File: src/rtl/stopwatch.sv
// Interval measurement timer: counts enabled cycles between start and stop,
// and hands the result to a consumer through a one-entry valid/ready register.
module stopwatch #(
    parameter int WIDTH = 8
) (
    input  logic             reset,
    input  logic             clk,
    input  logic             clkena,
    input  logic [WIDTH-1:0] ctrl_limit,
    input  logic             ctrl_start,
    input  logic             ctrl_stop,
    input  logic             ctrl_abort,
    output logic [WIDTH-1:0] stat_elapsed,
    output logic             stat_busy,
    output logic             stat_done,
    output logic             stat_lost,
    output logic [WIDTH-1:0] res_data,
    output logic             res_timeout,
    output logic             res_ovf,
    output logic             res_valid,
    input  logic             res_ready
);

    // Handshake: a result is offered while res_valid is 1 and is consumed on
    // any clock edge where res_valid and res_ready are both 1.

    typedef enum logic {
        IDLE = 1'b0,
        RUN  = 1'b1
    } state_t;

    state_t             state_q, state_d;
    logic [WIDTH-1:0]   cnt_q, cnt_d;
    logic               ovf_q, ovf_d;
    logic [WIDTH-1:0]   res_data_q, res_data_d;
    logic               res_timeout_q, res_timeout_d;
    logic               res_ovf_q, res_ovf_d;
    logic               res_valid_q, res_valid_d;
    logic               done_q, done_d;
    logic               lost_q, lost_d;

    logic               capture;
    logic [WIDTH-1:0]   cap_data;
    logic               cap_timeout;

    // Measurement FSM: priority in RUN is abort > stop > limit > count.
    always_comb begin
        state_d     = state_q;
        cnt_d       = cnt_q;
        ovf_d       = ovf_q;
        capture     = 1'b0;
        cap_data    = cnt_q;
        cap_timeout = 1'b0;
        if (clkena) begin
            case (state_q)
                IDLE: begin
                    if (ctrl_start) begin
                        state_d = RUN;
                        cnt_d   = WIDTH'(1);
                        ovf_d   = 1'b0;
                    end
                end
                RUN: begin
                    if (ctrl_abort) begin
                        state_d = IDLE;
                        cnt_d   = '0;
                    end else if (ctrl_stop) begin
                        state_d = IDLE;
                        capture = 1'b1;
                    end else if ((ctrl_limit != '0) && (cnt_q == ctrl_limit)) begin
                        state_d     = IDLE;
                        capture     = 1'b1;
                        cap_data    = ctrl_limit;
                        cap_timeout = 1'b1;
                    end else if (cnt_q == '1) begin
                        ovf_d = 1'b1;
                    end else begin
                        cnt_d = cnt_q + WIDTH'(1);
                    end
                end
                default: state_d = IDLE;
            endcase
        end
    end

    // Result register runs every cycle so the consumer is not tied to clkena.
    always_comb begin
        res_data_d    = res_data_q;
        res_timeout_d = res_timeout_q;
        res_ovf_d     = res_ovf_q;
        res_valid_d   = res_valid_q;
        done_d        = capture;
        lost_d        = capture & res_valid_q & ~res_ready;
        if (capture) begin
            res_valid_d   = 1'b1;
            res_data_d    = cap_data;
            res_timeout_d = cap_timeout;
            res_ovf_d     = ovf_q;
        end else if (res_valid_q && res_ready) begin
            res_valid_d = 1'b0;
        end
    end

    always_ff @(posedge clk or posedge reset) begin
        if (reset) begin
            state_q       <= IDLE;
            cnt_q         <= '0;
            ovf_q         <= 1'b0;
            res_data_q    <= '0;
            res_timeout_q <= 1'b0;
            res_ovf_q     <= 1'b0;
            res_valid_q   <= 1'b0;
            done_q        <= 1'b0;
            lost_q        <= 1'b0;
        end else begin
            state_q       <= state_d;
            cnt_q         <= cnt_d;
            ovf_q         <= ovf_d;
            res_data_q    <= res_data_d;
            res_timeout_q <= res_timeout_d;
            res_ovf_q     <= res_ovf_d;
            res_valid_q   <= res_valid_d;
            done_q        <= done_d;
            lost_q        <= lost_d;
        end
    end

    assign stat_elapsed = cnt_q;
    assign stat_busy    = (state_q == RUN);
    assign stat_done    = done_q;
    assign stat_lost    = lost_q;
    assign res_data     = res_data_q;
    assign res_timeout  = res_timeout_q;
    assign res_ovf      = res_ovf_q;
    assign res_valid    = res_valid_q;

endmodule

File: config.mk
export PLATFORM = asap7
export DESIGN_NAME = stopwatch
export DESIGN_NICKNAME = d
export VERILOG_FILES = /design/src/rtl/stopwatch.sv
export SDC_FILE = /design/constraint.sdc
export NUM_CORES = 1
export LEC_CHECK = 0
export ABC_AREA = 0
export BUFFER_PORTS_ARGS = -buffer_cell BUFx2_ASAP7_75t_R
export CAP_MARGIN = 0
export CORE_MARGIN = 2.5
export CORE_UTILIZATION = 55
export CORNER = BC
export CTS_CLUSTER_SIZE = 28
export DETAILED_ROUTE_END_ITERATION = 16
export PLACE_DENSITY = 0.88
export SETUP_SLACK_MARGIN = 20.0
export SLEW_MARGIN = 20
export SYNTH_ARGS = -nofsm -noshare
export SYNTH_HDL_FRONTEND = slang
export SYNTH_SLANG_ARGS = --single-unit
File: constraint.sdc
# times in ps, capacitances in fF
create_clock -name clk -period 485 [get_ports clk]
set_input_delay 0 -clock clk [delete_from_list [all_inputs] [get_ports clk]]
set_output_delay 0 -clock clk [all_outputs]
set_load 5 [all_outputs]
==> results of run 1 <==
==> Yosys cell counts <==
library cell | n | share of area [%]
OR3x1 | 3 | 1.3
OR2x2 | 1 | 0.44
NAND2x1 | 1 | 0.44
BUFx6f | 1 | 0.73
AO32x1 | 3 | 1.7
OA21x2 | 4 | 2.0
OAI21x1 | 2 | 1.2
AO21x1 | 4 | 1.7
INVx1 | 28 | 6.1
NOR2x1 | 8 | 3.5
OA211x2 | 4 | 2.3
NAND3x1 | 1 | 0.80
BUFx3 | 1 | 0.44
OR2x4 | 2 | 1.2
NAND3x2 | 1 | 1.5
XOR2x2 | 8 | 6.4
AO31x2 | 1 | 1.2
AND4x1 | 2 | 1.0
NAND2x2 | 1 | 0.73
AND5x1 | 2 | 1.2
OR3x4 | 1 | 0.66
OR4x2 | 1 | 0.58
AOI21x1 | 10 | 5.8
OR4x1 | 2 | 1.0
DFFASRHQNx1 | 23 | 44
OR3x2 | 1 | 0.51
BUFx2 | 2 | 0.73
AND3x1 | 16 | 7.0
TIEHIx1 | 1 | 0.22
AND2x2 | 2 | 0.87
AO221x2 | 4 | 3.2
==> flip-flops by register name, summed over array words and instances, names as in the netlist <==
| signal | cells |
|---|---|
| res_data | 8 |
| stat_elapsed | 8 |
| ovf_q | 1 |
| res_ovf | 1 |
| res_timeout | 1 |
| res_valid | 1 |
| stat_busy | 1 |
| stat_done | 1 |
| stat_lost | 1 |
==> final cells by class <==
class	instances	share of cell area (%)
multi-input combinational	85	37.5
timing repair buffer	48	13.6
clock buffer	4	1.75
sequential	23	33.8
tie	23	3.90
tap	42	4.75
inverter	28	4.75
==> metrics by stage <==
stage | cells | power (W) | instance area, um^2
global placement | 237 | 0.000170 | 24.5
finish | 253 | 0.000215 | 25.8
global route | 253 | 0.000223 | 25.8
CTS | 252 | 0.000216 | 25.7
detailed placement | 237 | 0.000172 | 24.5
floorplan | 163 | 0.000150 | 21.0
==> cells by family after synthesis <==
logic type | count (synthesis) | share of synthesized area [%]
other | 1 | 0.218
AOI/OAI and AO/OA | 32 | 19.2
buffers and inverters | 32 | 8.01
DFF | 23 | 43.5
and+or+nand+nor | 45 | 22.6
xor gates and xnor gates | 8 | 6.40
==> power by group through the flow <==
stage | sequential, W | clock, W | combinational, W
final | 0.0000866 | 0.0000440 | 0.0000842
after global routing | 0.0000878 | 0.0000462 | 0.0000887
after CTS | 0.0000868 | 0.0000440 | 0.0000853
after detailed placement | 0.0000887 | 0 | 0.0000833
after global placement | 0.0000879 | 0 | 0.0000822
after floorplan | 0.0000852 | 0 | 0.0000648
==> timing repair <==
action / 4_1_cts / 5_1_grt
setup buffers: 0 / 0
hold buffers: 11 / 1
endpoints found under the hold margin: 29 / 1
==> cells in the final DEF (no fill, tap or decap), types with 3 or more instances in the layout <==
master and instances:
BUFx2 51, INVx1 28, DFFASRHQNx1 23, TIEHIx1 23, AND3x1 16, AOI21x1 10
NOR2x1 8, XOR2x2 8, OA211x2 4, OA21x2 4, AO221x2 4, AO21x1 4
OR3x1 3, AO32x1 3
==> metal layers <==
| layer | track usage, % | vias to the layer above | wire length (um) |
|---|---|---|---|
| M7 | 0 | - | 0 |
| M6 | 0 | 0 | 0 |
| M5 | 1.83 | 0 | 14 |
| M4 | 2.09 | 17 | 48 |
| M3 | 9.31 | 109 | 227 |
| M2 | 7.40 | 777 | 142 |
| M1 | - | 595 | - |
==> worst paths after layout <==
kind	from	to
max	stat_elapsed[0]	stat_elapsed[4]
min	ctrl_stop	res_timeout
max reg2reg	stat_elapsed[0]	stat_elapsed[4]
min reg2reg	res_data[6]	res_data[6]
max in group asynchronous	reset	ovf_q
min in group asynchronous	reset	res_ovf
==> tightest hold or removal path: cells and delay by family <==
kind,cells,cell delay [ps]
buf+inv,3,35
compound gates,1,19
==> results by group, run 1 <==
Critical path
  – Worst reg-to-reg setup slack: 261 ps
  – Crit-path max cell delay: 64 ps
  – Slowest CP cell: DFFASRHQNx1
  – Worst Setup End Kind: flip-flop
  – CP required: 508 ps
  – Crit-path leading delay family: simple AND/OR/NAND/NOR gates
  – Max FO, Critical Path: 8
  – Kind of critical path: reg -> reg
  – Cell Chain, Critical Path: OR3x2 -> OR4x2 -> NAND3x2 -> OA21x2 -> AO221x2
  – WP data arrival: 247 ps
  – Critical Path Start Type: flip-flop
  – WP buf/inv: 0
  – Stages on worst setup path: 5
  – Worst reg-to-reg path cell count: 5

Timing
  – Final Cycle Share: 46.1%
  – Minimum clock period: 224 ps
  – Setup Skew: 3.10 ps
  – RSZ-0062 raised after global routing: no
  – Final setup viols: 0
  – Pins over their slew limit: 0
  – Hold_ws: 4.36 ps
  – Rel. slew slack: 57.6%
  – F_max: 4.47 GHz
  – Final setup margin: 261 ps
  – Hold Violations, Final: 0
  – Setup_tns: 0 ps
  – Least-Margin Pin Slew: 136 ps

Power
  – Max VDD drop: 1.96 mV
  – Sw frac: 40.1%
  – Leak: 13.0 nW
  – Clock power share: 20.5%
  – Int Power: 0.000129 W
  – Reg power frac: 40.3%
  – Sw power: 0.0000861 W
  – Comb pwr share: 39.2%
  – PwrDens: 8330 nW/um^2

Floorplan
  – # rows: 21
  – Die span in y: 11.0 um
  – Initial Utilization: 58.9%
  – Core area: 34.0 um^2
  – Die area: 122 um^2
  – Chip Width: 11.0 um
  – Boundary Pins: 37

Placed design
  – Gpl congestion: 0.505
  – IO Port Bufs: 36
  – Worst slack, placed: 268 ps
  – Dpl hpwl: 359 um

Routing
  – Drt via density: 5.92
  – Number of remaining DRC errors: 0
  – Post-route ant nets: 0
  – Avg WL per Cell: 1.71 um
  – Routed wire length: 433 um
  – Initial drt markers: 43
  – Routed vias: 1,498
  – Drt first pass iters: 2

Synth
  – Seq cells post-synth: 23
  – Ys Warns: 1
  – Syn_area_per_cell: 0.142 um^2
  – Sequential-to-total area share from yosys stat: 43.5%
  – Syn Inst Count: 141
  – Post-synth cell types: 31
  – Mapped Area: 20.0 um^2

Clocking
  – Root Buffer: BUFx2
  – CTS tree: done
  – H-tree depth: 1
  – Max clock buf depth: 2
  – TritonCTS Buffers: 3
  – Resized cells post-CTS: 0
  – Worst skew pair latency: 36 ps
  – Clock sink total: 23
  – Clock transition at the registers of the reported paths: 28 ps

Global route
  – First-pass GRT wire length: 673 um
  – Total global-route track usage: 4.25%
  – Largest net degree at the start of global routing: 24
  – Gr ovfl total: 0
  – Vias in the first global route: 1,432

Cells and area
  – Fill cells: 183
  – NumNets Final: 227
  – Share of cells above drive strength 1: 39.3%
  – Area Growth Syn to Fin: 28.7%
  – Antenna Cells: 0
  – Final Util: 75.9%
  – Register Area: 8.72 um^2
  – Multi-input gate area: 9.67 um^2

Job
  – Max-cap violation count: 0

Worst hold path
  – Worst hold path type: in -> reg
  – WHS Path Cells: 4

Run status
  – Status: finished, final reports clean
(Power assumes the default switching activity.)
==> inputs of run 2 (changes only) <==
- CORE_UTILIZATION: 55 -> 49
- PLACE_DENSITY: 0.88 -> 0.83
- clock period: 485 -> 195 ps (I/O delays scaled with it)
==> run 2 against run 1 <==
Compared with the run above: clock power increased by 87%; first-iteration DRC count increased by 30%; setup slack got worse by 260 ps; the run now ends with setup timing unresolved; global-route usage increased by 0.37 points; clock skew decreased by 0.073 ps; worst hold slack got worse by 3.3 ps; maximum frequency increased by 13%; critical endpoint unchanged; combinational power increased to 2.9 times the previous value; final cell count increased by 9.1%; flip-flop and latch count unchanged; sequential power increased by 140%; sequential share of layout area decreased by 2.6 points.
==> results by group, run 2 (synthesized netlist as in run 1, its figures left out) <==
Cells and area
  – Most frequent cells in the layout: BUFx2, INVx1, DFFASRHQNx1, TIEHIx1, BUFx3
  – Antenna Cells: 0 (unchanged)
  – Layout Cells excl Fill: 276 (+9.1%)
  – NumNets Final: 248 (+9.3%)
  – Final instance area: 27.9 um^2 (+8.4%)
  – Area Growth Syn to Fin: 39.5%
  – Commonest non-fill, non-tap cell in the layout: BUFx2
  – Share of cells above drive strength 1: 46.6% (+7.2 points)

Power
  – Int Power: 0.000311 W (+140%)
  – Sw power: 0.000222 W (+160%)
  – Reg power frac: 39.1% (-1.2 points)
  – Comb pwr share: 45.5% (+6.3 points)
  – Sw frac: 41.6% (+1.5 points)
  – Leak: 15.9 nW (+22%)
  – PwrDens: 19,100 nW/um^2 (+130%)
  – Max VDD drop: 5.77 mV (+190%)
  – Clock power share: 15.4% (-5.1 points)

Run status
  – Failing checks: setup timing
  – Status: finished with violations

Floorplan
  – Core area: 37.5 um^2 (+10%)
  – Die area: 130 um^2 (+6.6%)
  – Die span in y: 11.4 um (+3.3%)
  – # rows: 22 (+4.8%)
  – Boundary Pins: 37 (unchanged)
  – Initial Utilization: 53.4% (-5.6 points)
  – Chip Width: 11.4 um (+3.3%)

Critical path
  – Kind of critical path: reg -> reg
  – Crit. Startpoint: stat_elapsed[1]
  – WP data arrival: 224 ps (-23 ps)
  – CP required: 220 ps (-288 ps)
  – Max FO, Critical Path: 6 (-2)
  – Worst Setup End Kind: flip-flop
  – Critical Path Start Type: flip-flop
  – Critical R2R Launch: stat_elapsed[1]

Routing
  – Initial drt markers: 56 (+30%)
  – Drt via density: 5.98 (+1.0%)
  – Routed wire length: 494 um (+14%)
  – Drt first pass iters: 4 (+2)
  – Post-route ant nets: 0 (unchanged)
  – Routed vias: 1,651 (+10%)
  – Avg WL per Cell: 1.79 um (+4.6%)
  – Number of remaining DRC errors: 0 (unchanged)

Global route
  – M3 Usage GRT: 9.05% (-0.26 points)
  – M4 usage: 2.19% (+0.10 points)
  – Total global-route track usage: 4.62% (+0.37 points)
  – Largest net degree at the start of global routing: 24 (unchanged)
  – First-pass GRT wire length: 764 um (+14%)
  – Gr ovfl total: 0 (unchanged)
  – M2 Use GR: 9.38% (+2.0 points)
  – Most Crowded Layer GR: M2
  – Vias in the first global route: 1,506 (+5.2%)

Timing
  – Final setup margin: -3.36 ps (-265 ps)
  – Pins over their slew limit: 0 (unchanged)
  – Setup_tns: -17.1 ps (-17.1 ps)
  – Final Cycle Share: 102% (+56 points)
  – Final setup viols: 11 (+11)
  – F_max: 5.04 GHz (+13%)
  – Hold Violations, Final: 0 (unchanged)
  – Minimum clock period: 198 ps (-25.2 ps)
  – Setup Skew: 3.03 ps (-0.0732 ps)
  – Rel. slew slack: 55.7% (-1.9 points)
  – Hold_ws: 1.08 ps (-3.28 ps)
  – RSZ-0062 raised after global routing: yes
  – Least-Margin Pin Slew: 142 ps (+6.11 ps)

Clocking
  – Clock transition at the registers of the reported paths: 29 ps (about the same)
  – CTS tree: done
  – Max clock buf depth: 2 (unchanged)
  – TritonCTS Buffers: 3 (unchanged)
  – Worst skew pair latency: 36 ps (about the same)
  – Root Buffer: BUFx2
  – H-tree depth: 1 (unchanged)
  – Clock sink total: 23 (unchanged)

Placed design
  – Dpl hpwl: 391 um (+9.1%)
  – Worst slack, placed: -2.04 ps (-270 ps)
  – Gpl congestion: 0.499 (-1.1%)
  – # placed instances: 255 (+7.6%)
  – Area after DPL: 26.1 um^2 (+6.5%)
  – IO Port Bufs: 36 (unchanged)

Worst hold path
  – Worst hold path type: in -> reg
  – Hold_sp: res_ready

Job
  – Max-cap violation count: 0 (unchanged)
run 2: final timing paths:
kind / end / slack [ps] / depth (start not counted)
setup reg to reg: stat_elapsed[4] / -3 / 5
min in group asynchronous: stat_lost / 6 / 3
hold reg to reg: ovf_q / 39 / 1
max in group asynchronous: stat_elapsed[4] / 165 / 3
hold / removal: res_valid / 1 / 5
setup / recovery: stat_elapsed[4] / -3 / 5
run 2: power by group through the flow:
stage	registers (W)	logic (W)	clock network (W)
after CTS	0.000209	0.000244	0.0000817
final	0.000208	0.000243	0.0000822
after global routing	0.000211	0.000254	0.0000865
after floorplan	0.000212	0.000162	0
after detailed placement	0.000214	0.000230	0
after global placement	0.000213	0.000227	0
run 2: final cells by class:
type	instances	area, um^2
Tap cell	44	1.28
Tie cell	23	1.01
Inverter	28	1.24
Clock buffer	4	0.292
Timing Repair Buffer	68	5.39
Fill cell	179	9.58
Sequential cell	23	8.72
Multi-Input combinational cell	86	10.0
run 2: what timing repair did:
item / in CTS / in global routing
pin swaps: 12 / 7
setup buffers: 4 / 2
resized for setup: 3 / 3
hold buffers: 10 / 0
setup endpoints to repair: 23 / 23
gates cloned: 1 / 0
hold endpoints to repair: 29 / 0
run 2: worst max-delay path: stages, from the launching register on:
cell and delay, ps:
DFFASRHQNx1 55, XOR2x2 29, AND4x2 30, AND3x4 23, OA21x2 23, AO221x2 26
run 2: routing by layer:
layer / share of wire (%) / vias to the layer above / wire [um]
M1: - / 638 / -
M2: 34 / 887 / 167
M3: 48 / 109 / 239
M4: 14 / 17 / 67
M5: 4.0 / 0 / 20
M6: 0 / 0 / 0
M7: 0 / - / 0
run 2: stage by stage:
| step | total power, W | utilization (%) |
|---|---|---|
| floorplan | 0.000374 | - |
| global route | 0.000552 | 74.5 |
| detailed placement | 0.000444 | 69.4 |
| global placement | 0.000441 | 69.4 |
| CTS | 0.000534 | 73.7 |
| finish | 0.000533 | 74.5 |
==> inputs of run 3 (changes only) <==
- RECOVER_POWER: not set -> 100
==> run 3 against run 2 <==
Compared with the run above: the flow still finishes with violations (setup timing); first-iteration DRC count increased by 21%; global-route usage unchanged; non-clock buffer count stayed put; sequential power hardly changed; worst hold slack stayed put; sequential share of layout area rose by 0.11 points; core utilization down 0.27 points; combinational power hardly changed; clock power hardly changed; register-to-register slack is essentially flat; flip-flop and latch count stayed put.
==> results by group, run 3 (synthesized netlist as in run 1, its figures left out) <==
Run status
  – Status: finished with violations
  – Failing checks: setup timing

Timing
  – Pins over their slew limit: 0 (unchanged)
  – Rel. slew slack: 55.7% (about the same)
  – Hold_ws: 1.08 ps (unchanged)
  – Final Cycle Share: 102% (about the same)
  – Setup Skew: 3.07 ps (+0.0417 ps)
  – F_max: 5.04 GHz (about the same)
  – Hold Violations, Final: 0 (unchanged)
  – Setup_tns: -10.9 ps (+6.13 ps)
  – Minimum clock period: 198 ps (-0.0155 ps)
  – RSZ-0062 raised after global routing: yes
  – Final setup margin: -3.34 ps (+0.0155 ps)
  – Final setup viols: 4 (-7)
  – Least-Margin Pin Slew: 142 ps (-0.00664 ps)

Clocking
  – TritonCTS Buffers: 3 (unchanged)
  – CTS tree: done
  – Clock transition at the registers of the reported paths: 29 ps (about the same)
  – Max clock buf depth: 2 (unchanged)
  – Worst skew pair latency: 36 ps (about the same)
  – Clock sink total: 23 (unchanged)
  – Root Buffer: BUFx2
  – H-tree depth: 1 (unchanged)

Routing
  – Initial drt markers: 68 (+21%)
  – Routed wire length: 494 um (unchanged)
  – Avg WL per Cell: 1.79 um (unchanged)
  – Drt via density: 5.99 (about the same)
  – Highest metal used: M5
  – DRT M2 WL: 167 um (unchanged)
  – DR WL M3: 238 um (-0.42%)
  – WL M4: 67 um (unchanged)
  – Drt first pass iters: 4 (unchanged)
  – Routed vias: 1,652 (+0.061%)
  – Post-route ant nets: 0 (unchanged)
  – Number of remaining DRC errors: 0 (unchanged)

Critical path
  – Crit-path max cell delay: 55 ps (about the same)
  – Max FO, Critical Path: 6 (unchanged)
  – Critical Path Start Type: flip-flop
  – Worst reg-to-reg setup slack: -3 ps (about the same)
  – Kind of critical path: reg -> reg
  – CP required: 220 ps (about the same)
  – Worst Setup End Kind: flip-flop
  – Slowest CP cell: DFFASRHQNx1
  – WP data arrival: 224 ps (about the same)
  – Cell Chain, Critical Path: XOR2x2 -> AND4x2 -> AND3x4 -> OA21x2 -> AO221x2

Floorplan
  – Boundary Pins: 37 (unchanged)
  – # rows: 22 (unchanged)
  – Die span in y: 11.4 um (unchanged)
  – Core area: 37.5 um^2 (unchanged)
  – Chip Width: 11.4 um (unchanged)
  – Die area: 130 um^2 (unchanged)
  – Initial Utilization: 53.4% (unchanged)

Global route
  – Gr ovfl total: 0 (unchanged)
  – Largest net degree at the start of global routing: 24 (unchanged)
  – Total global-route track usage: 4.62% (unchanged)
  – First-pass GRT wire length: 764 um (unchanged)
  – Vias in the first global route: 1,506 (unchanged)

Cells and area
  – Fill cells: 182 (+1.7%)
  – Multi-input gate area: 9.96 um^2 (-0.58%)
  – Most frequent cells in the layout: BUFx2, INVx1, DFFASRHQNx1, TIEHIx1, BUFx3
  – Commonest non-fill, non-tap cell in the layout: BUFx2
  – Area Growth Syn to Fin: 39.0%
  – Share of cells above drive strength 1: 46.1% (-0.43 points)
  – Register Area: 8.72 um^2 (unchanged)
  – Antenna Cells: 0 (unchanged)
  – NumNets Final: 248 (unchanged)

Worst hold path
  – Worst hold path type: in -> reg

Power
  – Leak: 15.7 nW (-1.5%)
  – Max VDD drop: 5.76 mV (-0.10%)
  – PwrDens: 19,100 nW/um^2 (+0.27%)

Placed design
  – Dpl hpwl: 391 um (unchanged)
  – IO Port Bufs: 36 (unchanged)
  – Gpl congestion: 0.499 (unchanged)

Job
  – Max-cap violation count: 0 (unchanged)
==> run 3: changes by cell type in the layout (fill, tap and decap cells not counted) <==
cell     before  now
NAND2x1       1    2
NAND2x2       2    1
BUFx2        50   53
BUFx3        20   17
==> run 3: critical path, delay by kind of cell, from the launching register on <==
| family | cells | cell delay (ps) |
|---|---|---|
| DFF | 1 | 55 |
| and+or+nand+nor | 2 | 53 |
| AOI/OAI and AO/OA | 2 | 49 |
| xor gates and xnor gates | 1 | 29 |
==> run 3: what timing repair did <==
item                                    in CTS  in global routing
gates resized for setup                      3                  3
cloned                                       1                  0
pin swaps                                   12                  7
endpoints found under the setup margin      23                 23
hold buffers                                10                  0
hold endpoints to repair                    29                  0
setup buffers                                4                  2
==> run 3: routing by layer <==
layer  GRT usage [%]  vias to the layer above
M1                 -                      638
M2              9.38                      888
M3              9.05                      109
M4              2.19                       17
M5              1.88                        0
M6                 0                        0
M7                 0                        -
==> run 3: per-stage QoR <==
stage / util (%) / cells / worst slack (ps) / power (W) / area [um^2]
2_1_floorplan: - / 163 / -7.99 / 0.000374 / 21.2
3_3_place_gp: 69.4 / 255 / 1.09 / 0.000441 / 26.1
3_5_place_dp: 69.4 / 255 / -2.04 / 0.000444 / 26.1
4_1_cts: 73.7 / 274 / -1.13 / 0.000534 / 27.6
5_1_grt: 74.2 / 276 / -5.37 / 0.000551 / 27.8
6_report: 74.2 / 276 / -3.34 / 0.000533 / 27.8
==> run 3: worst paths after layout <==
| kind | startpoint | endpoint | cells after the start |
|---|---|---|---|
| hold reg to reg | ovf_q | ovf_q | 1 |
| min in group asynchronous | reset | stat_lost | 3 |
| max in group asynchronous | reset | stat_elapsed[4] | 3 |
| setup reg to reg | stat_elapsed[1] | stat_elapsed[4] | 5 |
| setup / recovery | stat_elapsed[1] | stat_elapsed[4] | 5 |
| hold / removal | res_ready | res_valid | 5 |
==> run 3: layout make-up <==
type,instances,share of cell area [%]
Sequential cell,23,31.3
Timing Repair Buffer,68,19.2
Tie cell,23,3.61
Inverter,28,4.45
Multi-Input combinational cell,86,35.8
Clock buffer,4,1.05
Tap cell,44,4.61
==> run 3: report_power, final <==
part,switching (W),internal [W]
Clock,0.0000545,0.0000276
Sequential,0.0000269,0.000182
Combinational,0.000140,0.000102
Total,0.000222,0.000311
